File: src/rtl/mii_pkg.sv
// Shared MII definitions: nibble codes, CRC-32 constants and the TX state set.
package mii_pkg;

   localparam logic [3:0]  PREAMBLE_NIB = 4'h5;
   localparam logic [3:0]  SFD_NIB      = 4'hD;
   localparam logic [31:0] CRC_POLY     = 32'hEDB88320;
   localparam logic [31:0] CRC_INIT     = 32'hFFFFFFFF;
   localparam logic [31:0] CRC_RESIDUE  = 32'hDEBB20E3;

   // State register encodes what is on the wire during the current cycle
   typedef enum logic [2:0] {
      ST_IDLE,
      ST_PREAMBLE,
      ST_DATA,
      ST_PAD,
      ST_FCS,
      ST_IFG
   } tx_state_e;

endpackage

File: src/rtl/mii_tx_framer_if.sv
// Byte-stream handshake feeding the MII TX framer.
interface mii_tx_framer_if;

   logic [7:0] s_data;
   logic       s_valid;
   logic       s_last;
   logic       s_ready;

   modport master (output s_data, output s_valid, output s_last, input s_ready);
   modport slave  (input s_data, input s_valid, input s_last, output s_ready);

endinterface

File: src/rtl/crc32_nibble.sv
// Combinational reflected CRC-32 step over one nibble, LSB first.
// Shared with the receive path for FCS checking.
module crc32_nibble
   import mii_pkg::*;
(
   input  logic [31:0] i_crc,
   input  logic [3:0]  i_nib,
   output logic [31:0] o_crc
);

   logic [31:0] w_c;

   // Four single-bit shift/XOR steps of the reflected polynomial
   always_comb begin
      w_c = i_crc ^ {28'd0, i_nib};
      for (int unsigned i = 0; i < 4; i++) begin
         w_c = w_c[0] ? ((w_c >> 1) ^ CRC_POLY) : (w_c >> 1);
      end
      o_crc = w_c;
   end

endmodule

File: src/rtl/mii_tx_framer.sv
// MII TX framer: preamble/SFD, payload, zero pad to minimum length, FCS, IFG.
// All MII outputs are registers loaded with the value for the next cycle.
module mii_tx_framer
   import mii_pkg::*;
#(
   parameter int unsigned MIN_FRAME = 60,
   parameter int unsigned IFG_NIB   = 24
)
(
   input  logic           clk,
   input  logic           rst_n,
   mii_tx_framer_if.slave s_if,
   output logic           mii_tx_en,
   output logic [3:0]     mii_txd,
   output logic           busy,
   output logic           underrun
);

   localparam logic [5:0] LP_MIN      = 6'(MIN_FRAME);
   localparam logic [4:0] LP_IFG_LAST = 5'(IFG_NIB - 1);

   tx_state_e   r_state, w_state_n;
   logic [4:0]  r_cnt, w_cnt_n;
   logic        r_hi, w_hi_n;
   logic [3:0]  r_nib, w_nib_n;
   logic        r_last, w_last_n;
   logic [5:0]  r_bcnt, w_bcnt_n, w_bcnt_inc;
   logic [31:0] r_crc, w_crc_upd, w_fcs;
   logic [3:0]  w_fcs_nib;
   logic        w_crc_clr, w_crc_en;
   logic        r_txen, w_txen_n;
   logic [3:0]  r_txd, w_txd_n;
   logic        r_underrun, w_underrun_n;
   logic        w_ready, w_accept, w_abort;

   crc32_nibble u_crc (
      .i_crc (r_crc),
      .i_nib (w_txd_n),
      .o_crc (w_crc_upd)
   );

   assign w_bcnt_inc = (r_bcnt >= LP_MIN) ? LP_MIN : r_bcnt + 6'd1;
   assign w_fcs      = ~r_crc;
   assign w_fcs_nib  = w_fcs[{r_cnt[2:0] + 3'd1, 2'b00} +: 4];

   // Byte is taken in the SFD cycle and in each high-nibble cycle of a non-final byte
   assign w_ready  = ((r_state == ST_PREAMBLE) && (r_cnt == 5'd15)) ||
                     ((r_state == ST_DATA) && r_hi && !r_last);
   assign w_accept = w_ready && s_if.s_valid;
   assign w_abort  = w_ready && !s_if.s_valid;

   assign s_if.s_ready = w_ready;
   assign mii_tx_en    = r_txen;
   assign mii_txd      = r_txd;
   assign underrun     = r_underrun;
   assign busy         = (r_state != ST_IDLE);

   // Next-state and next-output decode; abort and accept take priority over per-state flow
   always_comb begin
      w_state_n    = r_state;
      w_cnt_n      = r_cnt;
      w_hi_n       = r_hi;
      w_nib_n      = r_nib;
      w_last_n     = r_last;
      w_bcnt_n     = r_bcnt;
      w_txen_n     = r_txen;
      w_txd_n      = r_txd;
      w_underrun_n = 1'b0;
      w_crc_clr    = 1'b0;
      w_crc_en     = 1'b0;
      if (w_abort) begin
         w_state_n    = ST_IFG;
         w_cnt_n      = '0;
         w_txen_n     = 1'b0;
         w_txd_n      = '0;
         w_underrun_n = 1'b1;
      end else if (w_accept) begin
         w_state_n = ST_DATA;
         w_hi_n    = 1'b0;
         w_nib_n   = s_if.s_data[7:4];
         w_last_n  = s_if.s_last;
         w_txd_n   = s_if.s_data[3:0];
         w_crc_en  = 1'b1;
         if (r_state == ST_DATA) begin
            w_bcnt_n = w_bcnt_inc;
         end
      end else begin
         unique case (r_state)
            ST_IDLE: begin
               if (s_if.s_valid) begin
                  w_state_n = ST_PREAMBLE;
                  w_cnt_n   = '0;
                  w_txen_n  = 1'b1;
                  w_txd_n   = PREAMBLE_NIB;
                  w_crc_clr = 1'b1;
                  w_bcnt_n  = '0;
               end
            end
            ST_PREAMBLE: begin
               w_cnt_n = r_cnt + 5'd1;
               w_txd_n = (r_cnt == 5'd14) ? SFD_NIB : PREAMBLE_NIB;
            end
            ST_DATA, ST_PAD: begin
               if (!r_hi) begin
                  w_hi_n   = 1'b1;
                  w_txd_n  = (r_state == ST_DATA) ? r_nib : 4'h0;
                  w_crc_en = 1'b1;
               end else begin
                  // High nibble of the final data byte or of a pad byte
                  w_bcnt_n = w_bcnt_inc;
                  if (w_bcnt_inc < LP_MIN) begin
                     w_state_n = ST_PAD;
                     w_hi_n    = 1'b0;
                     w_txd_n   = 4'h0;
                     w_crc_en  = 1'b1;
                  end else begin
                     w_state_n = ST_FCS;
                     w_cnt_n   = '0;
                     w_txd_n   = w_fcs[3:0];
                  end
               end
            end
            ST_FCS: begin
               if (r_cnt == 5'd7) begin
                  w_state_n = ST_IFG;
                  w_cnt_n   = '0;
                  w_txen_n  = 1'b0;
                  w_txd_n   = '0;
               end else begin
                  w_cnt_n = r_cnt + 5'd1;
                  w_txd_n = w_fcs_nib;
               end
            end
            ST_IFG: begin
               if (r_cnt == LP_IFG_LAST) begin
                  w_state_n = ST_IDLE;
               end else begin
                  w_cnt_n = r_cnt + 5'd1;
               end
            end
            default: w_state_n = ST_IDLE;
         endcase
      end
   end

   // State, counters and registered MII outputs
   always_ff @(posedge clk or negedge rst_n) begin
      if (!rst_n) begin
         r_state    <= ST_IDLE;
         r_cnt      <= '0;
         r_hi       <= 1'b0;
         r_nib      <= '0;
         r_last     <= 1'b0;
         r_bcnt     <= '0;
         r_txen     <= 1'b0;
         r_txd      <= '0;
         r_underrun <= 1'b0;
      end else begin
         r_state    <= w_state_n;
         r_cnt      <= w_cnt_n;
         r_hi       <= w_hi_n;
         r_nib      <= w_nib_n;
         r_last     <= w_last_n;
         r_bcnt     <= w_bcnt_n;
         r_txen     <= w_txen_n;
         r_txd      <= w_txd_n;
         r_underrun <= w_underrun_n;
      end
   end

   // Running CRC over every data/pad nibble as it is loaded onto TXD
   always_ff @(posedge clk or negedge rst_n) begin
      if (!rst_n) begin
         r_crc <= CRC_INIT;
      end else if (w_crc_clr) begin
         r_crc <= CRC_INIT;
      end else if (w_crc_en) begin
         r_crc <= w_crc_upd;
      end
   end

endmodule

File: src/flat_wrapper.sv
// flat-port wrapper written by rule: the top's interface ports become plain ports
module mii_tx_framer_flat import mii_pkg::*;
#(
   parameter int unsigned MIN_FRAME = 60,
   parameter int unsigned IFG_NIB   = 24
)
  (clk, rst_n, mii_tx_en, mii_txd, busy, underrun, s_if_s_data, s_if_s_valid, s_if_s_last, s_if_s_ready);
  mii_tx_framer_if s_if_i ();
  input  logic clk;
  input  logic rst_n;
  output logic mii_tx_en;
  output logic [3:0] mii_txd;
  output logic busy;
  output logic underrun;
  input wire logic [$bits(s_if_i.s_data)-1:0] s_if_s_data;
  input wire logic [$bits(s_if_i.s_valid)-1:0] s_if_s_valid;
  input wire logic [$bits(s_if_i.s_last)-1:0] s_if_s_last;
  output wire logic [$bits(s_if_i.s_ready)-1:0] s_if_s_ready;
  assign s_if_i.s_data = s_if_s_data;
  assign s_if_i.s_valid = s_if_s_valid;
  assign s_if_i.s_last = s_if_s_last;
  assign s_if_s_ready = s_if_i.s_ready;
  mii_tx_framer #(.MIN_FRAME(MIN_FRAME), .IFG_NIB(IFG_NIB)) u_core (.clk(clk), .rst_n(rst_n), .s_if(s_if_i), .mii_tx_en(mii_tx_en), .mii_txd(mii_txd), .busy(busy), .underrun(underrun));
endmodule
File: config.mk
export PLATFORM = asap7
export DESIGN_NAME = mii_tx_framer_flat
export DESIGN_NICKNAME = d
export VERILOG_FILES = /design/src/rtl/mii_pkg.sv /design/src/rtl/mii_tx_framer_if.sv /design/src/rtl/crc32_nibble.sv /design/src/rtl/mii_tx_framer.sv /design/src/flat_wrapper.sv
export SDC_FILE = /design/constraint.sdc
export NUM_CORES = 1
export LEC_CHECK = 0
export CAP_MARGIN = 20
export CORE_MARGIN = 1.2
export CORE_UTILIZATION = 47
export CORNER = BC
export DETAILED_ROUTE_END_ITERATION = 6
export DONT_BUFFER_PORTS = 1
export PLACE_DENSITY = 0.68
export SLEW_MARGIN = 20
export SYNTH_ARGS = -nofsm -noshare
export SYNTH_HDL_FRONTEND = slang
export SYNTH_SLANG_ARGS = --single-unit
File: constraint.sdc
# times in ps, capacitances in fF
create_clock -name clk -period 392 [get_ports clk]
set_clock_uncertainty 5 [all_clocks]
set_input_delay 19.6 -clock clk [delete_from_list [all_inputs] [get_ports clk]]
set_output_delay 19.6 -clock clk [all_outputs]
set_load 2 [all_outputs]
==> run_summary.xml, run 1 <==
<?xml version="1.0" encoding="UTF-8"?>
<metrics>
  <group name="critical_path">
    <metric name="critical-path-top-delay-family" unit="">compound AO/OA/AOI/OAI gates</metric>
    <metric name="worst_r2r_startpoint" unit="">u_core.r_state[0]$_DFFE_PN0P_</metric>
    <metric name="worst-endpoint-required" unit="ps">420</metric>
    <metric name="worstSetupEndpointType" unit="">register</metric>
    <metric name="timing.rr.end" unit="">u_core.r_crc[29]$_DFFE_PN1P_</metric>
    <metric name="reg2regPathDepth" unit="">10</metric>
    <metric name="setup_cp_type" unit="">register to register</metric>
    <metric name="crit_arrival" unit="ps">385</metric>
    <metric name="crit_fanout" unit="">19</metric>
    <metric name="critical_path.cell_chain" unit="">INVx1, OR5x1, OA21x2, INVx6, AO21x2, OA211x2, OR5x1, XOR2x2, XNOR2x1, OA21x2</metric>
    <metric name="critPathLaunchType" unit="">register</metric>
    <metric name="path_buf_inv" unit="">2</metric>
    <metric name="slowest_delay" unit="ps">63</metric>
    <metric name="r2r_setup_slack" unit="ps">34</metric>
    <metric name="cp_slowest_cell" unit="">DFFASRHQNx1_ASAP7_75t_R</metric>
    <metric name="crit_path_start" unit="">u_core.r_state[0]$_DFFE_PN0P_</metric>
  </group>
  <group name="sta">
    <metric name="max_slew_margin" unit="">0.614</metric>
    <metric name="layout_worst_path_cycle_share" unit="">0.912</metric>
    <metric name="final_setup_violation_count" unit="">0</metric>
    <metric name="finalWorstSetupSlack" unit="ps">34.5</metric>
    <metric name="period_needed" unit="ps">358</metric>
    <metric name="slew_limit_fails" unit="">0</metric>
    <metric name="rsz0062_at_grt" unit="">no</metric>
    <metric name="timing.setup.tns" unit="ps">0</metric>
    <metric name="fmaxAchievable" unit="MHz">2800</metric>
    <metric name="hold_viol" unit="">0</metric>
    <metric name="max_slew.worst_pin.slew" unit="ps">123</metric>
  </group>
  <group name="yosys">
    <metric name="syn_inst" unit="">441</metric>
    <metric name="synth-async-reset-ratio" unit="">1.00</metric>
    <metric name="sequential_share_of_the_synthesized_area" unit="">0.362</metric>
    <metric name="mapped_avg_cell_area" unit="um2">0.138</metric>
    <metric name="yosys.cell_types.count" unit="">39</metric>
    <metric name="ys_ff_latch" unit="">58</metric>
    <metric name="synthesis.area" unit="um2">60.7</metric>
    <metric name="synth_warnings" unit="">1</metric>
    <metric name="yosys_most_used_dff" unit="">DFFASRHQNx1_ASAP7_75t_R</metric>
  </group>
  <group name="routing">
    <metric name="wl_m3" unit="um">652</metric>
    <metric name="totalWireLength" unit="um">1280</metric>
    <metric name="dr.pass1.iters" unit="">4</metric>
    <metric name="m4_length" unit="um">118</metric>
    <metric name="wl_per_cell" unit="um">2.10</metric>
    <metric name="wl_m2" unit="um">479</metric>
    <metric name="vias" unit="">4431</metric>
    <metric name="detailedRoute.firstIterationViolations" unit="">77</metric>
    <metric name="remaining_drc_errors" unit="">0</metric>
    <metric name="drt-vias-per-instance" unit="">7.25</metric>
    <metric name="antenna_violating_nets_post_route" unit="">0</metric>
  </group>
  <group name="status">
    <metric name="status" unit="">completed</metric>
  </group>
  <group name="grt">
    <metric name="grt_pass1_vias" unit="">4031</metric>
    <metric name="overflow" unit="">0</metric>
    <metric name="grt_util_all_layers" unit="">0.0829</metric>
    <metric name="grt_start_max_net_pins" unit="">59</metric>
    <metric name="grt_pass1_wl" unit="um">2030</metric>
  </group>
  <group name="die">
    <metric name="core_area" unit="um2">125</metric>
    <metric name="floorplan.die.width" unit="um">13.8</metric>
    <metric name="floorplan.initialDensity" unit="">0.486</metric>
    <metric name="die_height" unit="um">13.8</metric>
    <metric name="ioPinCount" unit="">20</metric>
    <metric name="placementRows" unit="">41</metric>
    <metric name="die-area" unit="um2">189</metric>
  </group>
  <group name="place">
    <metric name="gp_routability_congestion" unit="">0.575</metric>
    <metric name="place_ws" unit="ps">41.4</metric>
    <metric name="post_dp_cell_area" unit="um2">64.0</metric>
    <metric name="port-buffer-count" unit="">0</metric>
    <metric name="place.detailed.hpwl" unit="um">892</metric>
  </group>
  <group name="clock_tree">
    <metric name="tritoncts_clock_tree" unit="">built</metric>
    <metric name="clk_slew_on_worst_s_h_paths" unit="ps">15</metric>
    <metric name="clock_tree.root_cell" unit="">BUFx4_ASAP7_75t_R</metric>
    <metric name="post_cts_setup_buffer_count" unit="">0</metric>
    <metric name="clk_latency" unit="ps">46</metric>
    <metric name="number_of_buffers_inserted_for_hold_repair_after_clock_tree_synthesis" unit="">28</metric>
    <metric name="postCtsResizedCells" unit="">0</metric>
    <metric name="cts.sinks" unit="">58</metric>
    <metric name="clock_tree.htree_level_count" unit="">3</metric>
    <metric name="numCtsBuffers" unit="">9</metric>
    <metric name="clk_path_buf_depth" unit="">2</metric>
  </group>
  <group name="worst_hold_path">
    <metric name="path_type_of_the_worst_min_delay_path" unit="">input port to register</metric>
    <metric name="hold_path.startpoint" unit="">s_if_s_data[6]</metric>
    <metric name="timing.hold.worst_endpoint" unit="">u_core.r_nib[2]$_DFFE_PN0P_</metric>
    <metric name="min_path_cells" unit="">4</metric>
  </group>
  <group name="final_layout">
    <metric name="fillerInstances" unit="">665</metric>
    <metric name="area.growth.synth_to_final" unit="%">13.1</metric>
    <metric name="nNetsFinal" unit="">536</metric>
    <metric name="drive_gt1_frac" unit="">0.314</metric>
    <metric name="antenna_cells_inserted" unit="">0</metric>
    <metric name="postLayoutCellArea" unit="um2">68.7</metric>
  </group>
  <group name="job">
    <metric name="drv_cap" unit="">0</metric>
  </group>
</metrics>
[flip-flops by register name, summed over array words and instances, names as in the netlist]
name	cells
u_core.mii_tx_en	1
u_core.mii_txd	4
u_core.r_bcnt	6
u_core.r_cnt	5
u_core.r_crc	32
u_core.r_hi	1
u_core.r_last	1
u_core.r_nib	4
u_core.r_state	3
u_core.underrun	1
[stage by stage]
stage           util  cells  hold slack (ps)
6_report       0.550    611             4.16
5_1_grt        0.550    611             2.14
4_1_cts        0.543    606             2.90
3_5_place_dp   0.512    562           0.0907
3_3_place_gp   0.512    562             3.48
2_1_floorplan      -    498            -11.2
[kinds of logic after synthesis]
family / Yosys count / share of synthesized area
buf+inv: 71 / 0.0730
other cells: 1 / 0.000721
compound gates: 125 / 0.230
xor+xnor: 45 / 0.121
simple gates: 141 / 0.213
flops: 58 / 0.362
[tightest hold or removal path: stages]
cell                delay, ps
BUFx2_ASAP7_75t_R          10
BUFx2_ASAP7_75t_R          12
AO21x1_ASAP7_75t_R         14
BUFx2_ASAP7_75t_R          12
[routing by layer]
| metal | GRT usage | vias up | share of wire |
|---|---|---|---|
| M2 | 0.186 | 2509 | 0.37 |
| M7 | 0 | - | 0 |
| M3 | 0.173 | 283 | 0.51 |
| M6 | 0 | 0 | 0 |
| M5 | 0.0255 | 2 | 0.025 |
| M4 | 0.0190 | 35 | 0.092 |
| M1 | - | 1602 | - |
[Yosys cell counts (3+ instances only)]
cell type / number / area, um2
DFFASRHQNx1_ASAP7_75t_R: 58 / 22.0
INVx1_ASAP7_75t_R: 41 / 1.79
NAND2x1_ASAP7_75t_R: 40 / 3.50
OR3x1_ASAP7_75t_R: 31 / 2.71
OA21x2_ASAP7_75t_R: 29 / 2.96
AND3x1_ASAP7_75t_R: 28 / 2.45
XNOR2x2_ASAP7_75t_R: 27 / 4.33
AOI21x1_ASAP7_75t_R: 25 / 2.92
OA211x2_ASAP7_75t_R: 24 / 2.80
AO21x1_ASAP7_75t_R: 22 / 1.92
BUFx2_ASAP7_75t_R: 17 / 1.24
NOR2x1_ASAP7_75t_R: 13 / 1.14
OAI21x1_ASAP7_75t_R: 12 / 1.40
AND2x2_ASAP7_75t_R: 11 / 0.962
XOR2x2_ASAP7_75t_R: 9 / 1.44
XNOR2x1_ASAP7_75t_R: 7 / 1.22
BUFx3_ASAP7_75t_R: 4 / 0.350
BUFx6f_ASAP7_75t_R: 4 / 0.583
NOR3x1_ASAP7_75t_R: 4 / 0.642
OR4x1_ASAP7_75t_R: 4 / 0.408
OR5x1_ASAP7_75t_R: 4 / 0.467
AO32x1_ASAP7_75t_R: 3 / 0.350
OAI22x1_ASAP7_75t_R: 3 / 0.437
[worst max-delay path by stage]
stage / to / slack (ps) / depth (start not counted)
after floorplan: u_core.r_crc[29]$_DFFE_PN1P_ / 76 / 12
after global placement: u_core.r_crc[29]$_DFFE_PN1P_ / 48 / 10
after detailed placement: u_core.r_crc[29]$_DFFE_PN1P_ / 41 / 10
after CTS: u_core.r_crc[29]$_DFFE_PN1P_ / 39 / 10
after global routing: u_core.r_crc[29]$_DFFE_PN1P_ / 27 / 10
final: u_core.r_crc[29]$_DFFE_PN1P_ / 34 / 10
[final cells by class]
type                       instances  area (um2)  area share
tap                               82        2.39      0.0348
sequential                        58        22.0       0.320
clock inverter                     1      0.0875     0.00127
inverter                          44        2.03      0.0295
tie                               58        2.54      0.0369
clock buffer                      15        1.66      0.0242
multi-input combinational        311        34.2       0.499
timing repair buffer              42        3.75      0.0546
[placed cells by master (no fill, tap or decap), types with 2 or more instances in the layout]
master	count
NAND2x1_ASAP7_75t_R	40
AO21x1_ASAP7_75t_R	22
BUFx3_ASAP7_75t_R	8
NOR2x1_ASAP7_75t_R	13
BUFx16f_ASAP7_75t_R	2
AND2x2_ASAP7_75t_R	11
BUFx4_ASAP7_75t_R	9
XOR2x2_ASAP7_75t_R	9
OA21x2_ASAP7_75t_R	29
INVx1_ASAP7_75t_R	41
AND4x1_ASAP7_75t_R	2
AOI21x1_ASAP7_75t_R	25
AND3x1_ASAP7_75t_R	28
OAI22x1_ASAP7_75t_R	3
AO32x1_ASAP7_75t_R	3
OR4x1_ASAP7_75t_R	4
OAI21x1_ASAP7_75t_R	12
XNOR2x1_ASAP7_75t_R	7
BUFx8_ASAP7_75t_R	3
NOR3x1_ASAP7_75t_R	4
XNOR2x2_ASAP7_75t_R	27
OR5x1_ASAP7_75t_R	4
OR2x2_ASAP7_75t_R	2
OR3x1_ASAP7_75t_R	31
BUFx2_ASAP7_75t_R	34
OA211x2_ASAP7_75t_R	24
DFFASRHQNx1_ASAP7_75t_R	58
INVx2_ASAP7_75t_R	2
XOR2x1_ASAP7_75t_R	2
TIEHIx1_ASAP7_75t_R	58
Power of run 1 is not shown: default switching activity piles up to over one toggle a cycle in this logic, so the estimate is an artifact.
==> run 2, diff against run 1 <==
ABC_AREA = 1   (was unset)
SYNTH_HIERARCHICAL = 1   (was unset)
SYNTH_MINIMUM_KEEP_SIZE = 0   (was unset)
==> run_summary.xml, run 2 <==
<?xml version="1.0" encoding="UTF-8"?>
<metrics>
  <group name="clock_tree">
    <metric name="numCtsBuffers" unit="">9</metric>
    <metric name="clk_latency" unit="ps">48</metric>
    <metric name="clock_tree.htree_level_count" unit="">3</metric>
    <metric name="clock_tree.root_cell" unit="">BUFx4_ASAP7_75t_R</metric>
    <metric name="tritoncts_clock_tree" unit="">built</metric>
    <metric name="clk_path_buf_depth" unit="">2</metric>
    <metric name="cts.sinks" unit="">58</metric>
    <metric name="clk_slew_on_worst_s_h_paths" unit="ps">16</metric>
  </group>
  <group name="critical_path">
    <metric name="crit_fanout" unit="">9</metric>
    <metric name="cp_slowest_cell" unit="">DFFASRHQNx1_ASAP7_75t_R</metric>
    <metric name="critical_path.cell_chain" unit="">NOR2x1, NAND2x1, NAND2x1, OAI21x1, NAND2x1, NOR2x1, AOI21x1, OAI21x1, XOR2x2, NAND2x1, NAND2x2, XOR2x2, AO21x1, OAI21x1, NAND2x2</metric>
    <metric name="setup_cp_type" unit="">register to register</metric>
    <metric name="timing.rr.end" unit="">u_core/r_crc[21]$_DFFE_PN1P_</metric>
    <metric name="crit_path_start" unit="">u_core/r_bcnt[0]$_DFFE_PN0P_</metric>
    <metric name="worstSetupEndpointType" unit="">register</metric>
    <metric name="path_depth" unit="">15</metric>
    <metric name="path_buf_inv" unit="">0</metric>
    <metric name="cp-endpoint" unit="">u_core/r_crc[21]$_DFFE_PN1P_</metric>
    <metric name="critical-path-top-delay-family" unit="">simple AND/OR/NAND/NOR gates</metric>
    <metric name="critPathLaunchType" unit="">register</metric>
    <metric name="crit_arrival" unit="ps">410</metric>
    <metric name="slowest_delay" unit="ps">56</metric>
    <metric name="crit_path_frequent_cell" unit="">NAND2x1_ASAP7_75t_R</metric>
    <metric name="worst-endpoint-required" unit="ps">421</metric>
    <metric name="reg2regPathDepth" unit="">15</metric>
    <metric name="worst_r2r_startpoint" unit="">u_core/r_bcnt[0]$_DFFE_PN0P_</metric>
    <metric name="r2r_setup_slack" unit="ps">11</metric>
  </group>
  <group name="yosys">
    <metric name="synth_comb_area_leader" unit="">simple AND/OR/NAND/NOR gates</metric>
    <metric name="synth_top_area_share" unit="">0.283</metric>
    <metric name="compound_cell_area_share_of_the_yosys_netlist" unit="">0.226</metric>
    <metric name="yosys.area_share.adder" unit="">0</metric>
    <metric name="synth-async-reset-ratio" unit="">1.00</metric>
    <metric name="yosys.cell_types.count" unit="">35</metric>
    <metric name="yosysMostFrequentCell" unit="">INVx1_ASAP7_75t_R</metric>
    <metric name="synthesis.area" unit="um2">77.7</metric>
    <metric name="synth_top_cells_by_area" unit="">DFFASRHQNx1_ASAP7_75t_R (28%), OAI21x1_ASAP7_75t_R (10%), NAND3x1_ASAP7_75t_R (7.8%), NAND2x1_ASAP7_75t_R (7.7%), XOR2x2_ASAP7_75t_R (7.4%)</metric>
    <metric name="sequential_share_of_the_synthesized_area" unit="">0.283</metric>
    <metric name="yosys.area_share.simple" unit="">0.304</metric>
    <metric name="synth-xor-area-share" unit="">0.0915</metric>
    <metric name="most_frequent_cells_after_synthesis" unit="">INVx1_ASAP7_75t_R (70), NAND2x1_ASAP7_75t_R (68), OAI21x1_ASAP7_75t_R (68), DFFASRHQNx1_ASAP7_75t_R (58), AO21x1_ASAP7_75t_R (48)</metric>
    <metric name="mapped_avg_cell_area" unit="um2">0.132</metric>
    <metric name="synth_warnings" unit="">34</metric>
    <metric name="syn_inst" unit="">588</metric>
    <metric name="post-synth-top-area-cell" unit="">DFFASRHQNx1_ASAP7_75t_R</metric>
    <metric name="yosys_most_used_dff" unit="">DFFASRHQNx1_ASAP7_75t_R</metric>
    <metric name="ys_ff_latch" unit="">58</metric>
  </group>
  <group name="pwr">
    <metric name="pleak" unit="nW">55.7</metric>
    <metric name="power.density" unit="mW/mm2">4440</metric>
    <metric name="ir_worst_vdd" unit="V">0.00169</metric>
  </group>
  <group name="grt">
    <metric name="grt_pass1_wl" unit="um">2520</metric>
    <metric name="grt_pass1_vias" unit="">5022</metric>
    <metric name="grt_util_m3" unit="">0.183</metric>
    <metric name="grt_start_max_net_pins" unit="">59</metric>
    <metric name="gr-max-usage-layer" unit="">M2</metric>
    <metric name="grt_util_all_layers" unit="">0.0859</metric>
    <metric name="use_m4" unit="">0.0214</metric>
    <metric name="overflow" unit="">0</metric>
    <metric name="global_route.usage.m2" unit="">0.191</metric>
  </group>
  <group name="final_layout">
    <metric name="final_util" unit="">0.532</metric>
    <metric name="layout_commonest_cell" unit="">INVx1_ASAP7_75t_R</metric>
    <metric name="nNetsFinal" unit="">687</metric>
    <metric name="layout_top_registers" unit="">u_core/r_crc x32, u_core/r_bcnt x6, u_core/r_cnt x5</metric>
    <metric name="largest_register_ff_count" unit="">32</metric>
    <metric name="top_register" unit="">u_core/r_crc</metric>
    <metric name="drive_gt1_frac" unit="">0.250</metric>
    <metric name="antenna_cells_inserted" unit="">0</metric>
    <metric name="most-common-layout-cells" unit="">INVx1_ASAP7_75t_R (70), NAND2x1_ASAP7_75t_R (68), OAI21x1_ASAP7_75t_R (68), DFFASRHQNx1_ASAP7_75t_R (58), TIEHIx1_ASAP7_75t_R (58)</metric>
    <metric name="area.growth.synth_to_final" unit="%">11.1</metric>
  </group>
  <group name="sta">
    <metric name="fmaxAchievable" unit="MHz">2620</metric>
    <metric name="period_needed" unit="ps">381</metric>
    <metric name="slew_limit_fails" unit="">0</metric>
    <metric name="max_slew.worst_pin.slew" unit="ps">137</metric>
    <metric name="hold_viol" unit="">0</metric>
    <metric name="layout_worst_path_cycle_share" unit="">0.972</metric>
    <metric name="final_setup_violation_count" unit="">0</metric>
    <metric name="rsz0062_at_grt" unit="">no</metric>
    <metric name="whs" unit="ps">3.23</metric>
    <metric name="max_slew_margin" unit="">0.573</metric>
    <metric name="timing.setup.tns" unit="ps">0</metric>
  </group>
  <group name="place">
    <metric name="port-buffer-count" unit="">0</metric>
    <metric name="gp_routability_congestion" unit="">0.577</metric>
    <metric name="place.detailed.hpwl" unit="um">1080</metric>
  </group>
  <group name="die">
    <metric name="die-area" unit="um2">233</metric>
    <metric name="ioPinCount" unit="">20</metric>
    <metric name="core_area" unit="um2">162</metric>
    <metric name="floorplan.initialDensity" unit="">0.479</metric>
    <metric name="floorplan.die.width" unit="um">15.3</metric>
    <metric name="placementRows" unit="">47</metric>
    <metric name="die_height" unit="um">15.3</metric>
  </group>
  <group name="routing">
    <metric name="vias" unit="">5275</metric>
    <metric name="detailedRoute.firstIterationViolations" unit="">116</metric>
    <metric name="dr.pass1.iters" unit="">4</metric>
    <metric name="wl_per_cell" unit="um">2.01</metric>
    <metric name="totalWireLength" unit="um">1560</metric>
    <metric name="antenna_violating_nets_post_route" unit="">0</metric>
    <metric name="drt-vias-per-instance" unit="">6.82</metric>
    <metric name="remaining_drc_errors" unit="">0</metric>
  </group>
  <group name="status">
    <metric name="status" unit="">completed</metric>
  </group>
  <group name="worst_hold_path">
    <metric name="path_type_of_the_worst_min_delay_path" unit="">input port to register</metric>
  </group>
  <group name="job">
    <metric name="drv_cap" unit="">0</metric>
  </group>
</metrics>
[run 2: final cells by class]
cell class	instances	area, um2
sequential	58	22.0
fill	844	76.0
tie	58	2.54
multi-input combinational	413	48.4
clock inverter	3	0.219
tap	94	2.74
timing repair buffer	58	5.22
inverter	77	3.56
clock buffer	13	1.74
[run 2: cell families (layout without fill, tap and decap cells)]
group,count (synthesis),after routing
and+or+nand+nor,210,210
xor gates and xnor gates,44,44
buffers and inverters,116,151
other,1,58
AOI/OAI and AO/OA,159,159
DFF,58,58
[run 2: timing repair]
action / CTS / global route
setup buffers: 0 / 7
endpoints found under the setup margin: 0 / 10
hold buffers: 31 / 3
gates resized for setup: 0 / 1
hold endpoints to repair: 100 / 29
[run 2: report_power, final]
group	switching (mW)	internal [mW]
Combinational	0.0144	0.00630
Sequential	0	0.157
Clock	0.0903	0.115
[run 2: how the worst min path moves through the flow]
stage                     slack [ps]  cells past startpoint                          end      startpoint
after CTS                          2                      4  u_core/r_nib[0]$_DFFE_PN0P_  s_if_s_data[4]
final                              3                      4  u_core/r_nib[2]$_DFFE_PN0P_  s_if_s_data[6]
after global routing             0.9                      4  u_core/r_nib[0]$_DFFE_PN0P_  s_if_s_data[4]
after global placement           0.6                      0  u_core/r_cnt[4]$_DFFE_PN0P_           rst_n
after floorplan                  -11                      0  u_core/r_crc[0]$_DFFE_PN1P_           rst_n
after detailed placement        -0.4                      0  u_core/r_cnt[4]$_DFFE_PN0P_           rst_n
[run 2: per-layer routing]
layer,vias to the layer above,routed length [um]
M1,1994,-
M2,3013,581
M4,26,119
M3,242,832
M6,0,0
M7,-,0
M5,0,23
[run 2: through the flow]
stage	setup slack, ps	cells	total power [mW]	area, um2
6_report	11.0	774	0.383	86.4
5_1_grt	1.63	774	0.395	86.4
3_5_place_dp	12.9	715	0.165	80.6
4_1_cts	4.08	762	0.382	84.8
2_1_floorplan	31.6	645	0.168	80.2
3_3_place_gp	16.2	715	0.165	80.6
[run 2: tightest hold or removal path, stage by stage]
cell                delay, ps
BUFx2_ASAP7_75t_R          10
BUFx2_ASAP7_75t_R          12
AO21x1_ASAP7_75t_R         14
BUFx2_ASAP7_75t_R          12
(Power assumes the default switching activity.)
==> run 3, diff against run 2 <==
--- a/constraint.sdc
+++ b/constraint.sdc
@@ -4,3 +4,3 @@
 set_input_delay 19.6 -clock clk [delete_from_list [all_inputs] [get_ports clk]]
 set_output_delay 19.6 -clock clk [all_outputs]
-set_load 2 [all_outputs]
+set_load 1 [all_outputs]
==> run_summary.xml, run 3 (synthesized netlist as in run 2, its figures left out) <==
<?xml version="1.0" encoding="UTF-8"?>
<metrics>
  <group name="status">
    <metric name="status" unit="">completed</metric>
  </group>
  <group name="grt">
    <metric name="use_m4" unit="">0.0166</metric>
    <metric name="overflow" unit="">0</metric>
    <metric name="grt_util_m3" unit="">0.180</metric>
    <metric name="gr-max-usage-layer" unit="">M2</metric>
    <metric name="grt_start_max_net_pins" unit="">59</metric>
    <metric name="grt_pass1_wl" unit="um">2500</metric>
    <metric name="global_route.usage.m2" unit="">0.193</metric>
    <metric name="grt_pass1_vias" unit="">4869</metric>
    <metric name="grt_util_all_layers" unit="">0.0850</metric>
  </group>
  <group name="routing">
    <metric name="vias" unit="">5215</metric>
    <metric name="dr.pass1.iters" unit="">4</metric>
    <metric name="antenna_violating_nets_post_route" unit="">0</metric>
    <metric name="wl_per_cell" unit="um">2.03</metric>
    <metric name="remaining_drc_errors" unit="">0</metric>
    <metric name="drt-vias-per-instance" unit="">6.78</metric>
    <metric name="detailedRoute.firstIterationViolations" unit="">115</metric>
    <metric name="totalWireLength" unit="um">1560</metric>
  </group>
  <group name="sta">
    <metric name="final_setup_violation_count" unit="">0</metric>
    <metric name="finalWorstSetupSlack" unit="ps">10.5</metric>
    <metric name="fmaxAchievable" unit="MHz">2620</metric>
    <metric name="layout_worst_path_cycle_share" unit="">0.973</metric>
    <metric name="max_slew_margin" unit="">0.619</metric>
    <metric name="timing.setup.tns" unit="ps">0</metric>
    <metric name="hold_viol" unit="">0</metric>
    <metric name="whs" unit="ps">3.77</metric>
    <metric name="slew_limit_fails" unit="">0</metric>
    <metric name="period_needed" unit="ps">381</metric>
    <metric name="max_slew.worst_pin.slew" unit="ps">122</metric>
  </group>
  <group name="critical_path">
    <metric name="cp_slowest_cell" unit="">DFFASRHQNx1_ASAP7_75t_R</metric>
    <metric name="setup_cp_type" unit="">register to register</metric>
    <metric name="crit_arrival" unit="ps">410</metric>
    <metric name="critical_path.cell_chain" unit="">NOR3x1, NAND2x2, AOI21x1, NAND2x1, NOR2x1, AOI21x1, OAI21x1, XOR2x2, NAND2x1, NAND2x2, XOR2x2, AO21x1, OAI21x1, NAND2x2</metric>
    <metric name="slowest_delay" unit="ps">63</metric>
    <metric name="crit_fanout" unit="">9</metric>
    <metric name="worst-endpoint-required" unit="ps">421</metric>
    <metric name="worst_r2r_startpoint" unit="">u_core/r_bcnt[2]$_DFFE_PN0P_</metric>
    <metric name="critPathLaunchType" unit="">register</metric>
    <metric name="critical-path-top-delay-family" unit="">simple AND/OR/NAND/NOR gates</metric>
    <metric name="crit_path_frequent_cell" unit="">NAND2x2_ASAP7_75t_R</metric>
    <metric name="path_buf_inv" unit="">0</metric>
    <metric name="crit_path_start" unit="">u_core/r_bcnt[2]$_DFFE_PN0P_</metric>
    <metric name="worstSetupEndpointType" unit="">register</metric>
  </group>
  <group name="clock_tree">
    <metric name="clock_tree.htree_level_count" unit="">3</metric>
    <metric name="numCtsBuffers" unit="">9</metric>
    <metric name="tritoncts_clock_tree" unit="">built</metric>
    <metric name="clk_latency" unit="ps">47</metric>
    <metric name="clk_slew_on_worst_s_h_paths" unit="ps">16</metric>
    <metric name="cts.sinks" unit="">58</metric>
    <metric name="clock_tree.root_cell" unit="">BUFx4_ASAP7_75t_R</metric>
    <metric name="clk_path_buf_depth" unit="">2</metric>
  </group>
  <group name="die">
    <metric name="core_area" unit="um2">162</metric>
    <metric name="floorplan.die.width" unit="um">15.3</metric>
    <metric name="ioPinCount" unit="">20</metric>
    <metric name="placementRows" unit="">47</metric>
    <metric name="die-area" unit="um2">233</metric>
    <metric name="die_height" unit="um">15.3</metric>
    <metric name="floorplan.initialDensity" unit="">0.479</metric>
  </group>
  <group name="final_layout">
    <metric name="final_util" unit="">0.530</metric>
    <metric name="drive_gt1_frac" unit="">0.246</metric>
    <metric name="layout_top_registers" unit="">u_core/r_crc x32, u_core/r_bcnt x6, u_core/r_cnt x5</metric>
    <metric name="fillerInstances" unit="">887</metric>
    <metric name="antenna_cells_inserted" unit="">0</metric>
    <metric name="most-common-layout-cells" unit="">INVx1_ASAP7_75t_R (70), NAND2x1_ASAP7_75t_R (68), OAI21x1_ASAP7_75t_R (68), DFFASRHQNx1_ASAP7_75t_R (58), TIEHIx1_ASAP7_75t_R (58)</metric>
    <metric name="area.growth.synth_to_final" unit="%">10.8</metric>
    <metric name="largest_register_ff_count" unit="">32</metric>
    <metric name="nNetsFinal" unit="">682</metric>
    <metric name="top_register" unit="">u_core/r_crc</metric>
    <metric name="layout_commonest_cell" unit="">INVx1_ASAP7_75t_R</metric>
  </group>
  <group name="place">
    <metric name="port-buffer-count" unit="">0</metric>
    <metric name="place.detailed.hpwl" unit="um">1110</metric>
    <metric name="gp_routability_congestion" unit="">0.589</metric>
    <metric name="place_ws" unit="ps">15.8</metric>
  </group>
  <group name="worst_hold_path">
    <metric name="hold_path.startpoint" unit="">s_if_s_data[4]</metric>
    <metric name="path_type_of_the_worst_min_delay_path" unit="">input port to register</metric>
  </group>
  <group name="pwr">
    <metric name="ir_worst_vdd" unit="V">0.00178</metric>
    <metric name="power.density" unit="mW/mm2">4360</metric>
    <metric name="pleak" unit="nW">55.6</metric>
  </group>
  <group name="job">
    <metric name="drv_cap" unit="">0</metric>
  </group>
</metrics>
run 3: worst register-to-register path, stage delays in order (launching register included):
cell and delay, ps:
DFFASRHQNx1_ASAP7_75t_R 63, NOR3x1_ASAP7_75t_R 26, NAND2x2_ASAP7_75t_R 27, AOI21x1_ASAP7_75t_R 19
NAND2x1_ASAP7_75t_R 23, NOR2x1_ASAP7_75t_R 22, AOI21x1_ASAP7_75t_R 15, OAI21x1_ASAP7_75t_R 13
XOR2x2_ASAP7_75t_R 43, NAND2x1_ASAP7_75t_R 24, NAND2x2_ASAP7_75t_R 22, XOR2x2_ASAP7_75t_R 29
AO21x1_ASAP7_75t_R 13, OAI21x1_ASAP7_75t_R 12, NAND2x2_ASAP7_75t_R 13
run 3: path summary, 6_finish.rpt:
check	to	slack [ps]	cells after the start
worst min register to register	u_core/r_cnt[2]$_DFFE_PN0P_	39	1
worst max register to register	u_core/r_crc[21]$_DFFE_PN1P_	11	14
max in group asynchronous	u_core/r_crc[19]$_DFFE_PN1P_	336	4
worst max-delay path	u_core/r_crc[21]$_DFFE_PN1P_	11	14
min in group asynchronous	u_core/r_cnt[3]$_DFFE_PN0P_	6	4
worst min-delay path	u_core/r_nib[0]$_DFFE_PN0P_	4	4
run 3: timing repair:
action / 4_1_cts / 5_1_grt
gates resized for setup: 0 / 2
setup buffers: 0 / 4
hold endpoints to repair: 101 / 14
hold buffers: 29 / 3
setup endpoints to repair: 0 / 9
run 3: report_power, final:
group / switching, mW / internal (mW) / leakage [nW]
Sequential: 0 / 0.157 / 6.72
Clock: 0.0892 / 0.110 / 1.53
Combinational: 0.0140 / 0.00564 / 47.3
run 3: stage by stage:
stage,instance area [um2],power [mW],instances
CTS,84.7,0.375,760
global route,86.1,0.387,769
detailed placement,80.7,0.165,715
finish,86.1,0.375,769
floorplan,80.2,0.168,645
global placement,80.7,0.165,715
run 3: area by class of cell:
class / count / area (um2) / area share
Multi-Input combinational cell: 413 / 48.4 / 0.563
Tap cell: 94 / 2.74 / 0.0318
Clock inverter: 3 / 0.233 / 0.00271
Sequential cell: 58 / 22.0 / 0.255
Inverter: 77 / 3.56 / 0.0413
Tie cell: 58 / 2.54 / 0.0295
Clock buffer: 13 / 1.68 / 0.0195
Timing Repair Buffer: 53 / 4.93 / 0.0572
run 3: routing by layer:
metal	share of wire	vias to the layer above	wire length, um
M3	0.54	222	834
M2	0.38	2988	586
M4	0.071	20	111
M1	-	1985	-
M7	0	-	0
M5	0.016	0	25
M6	0	0	0
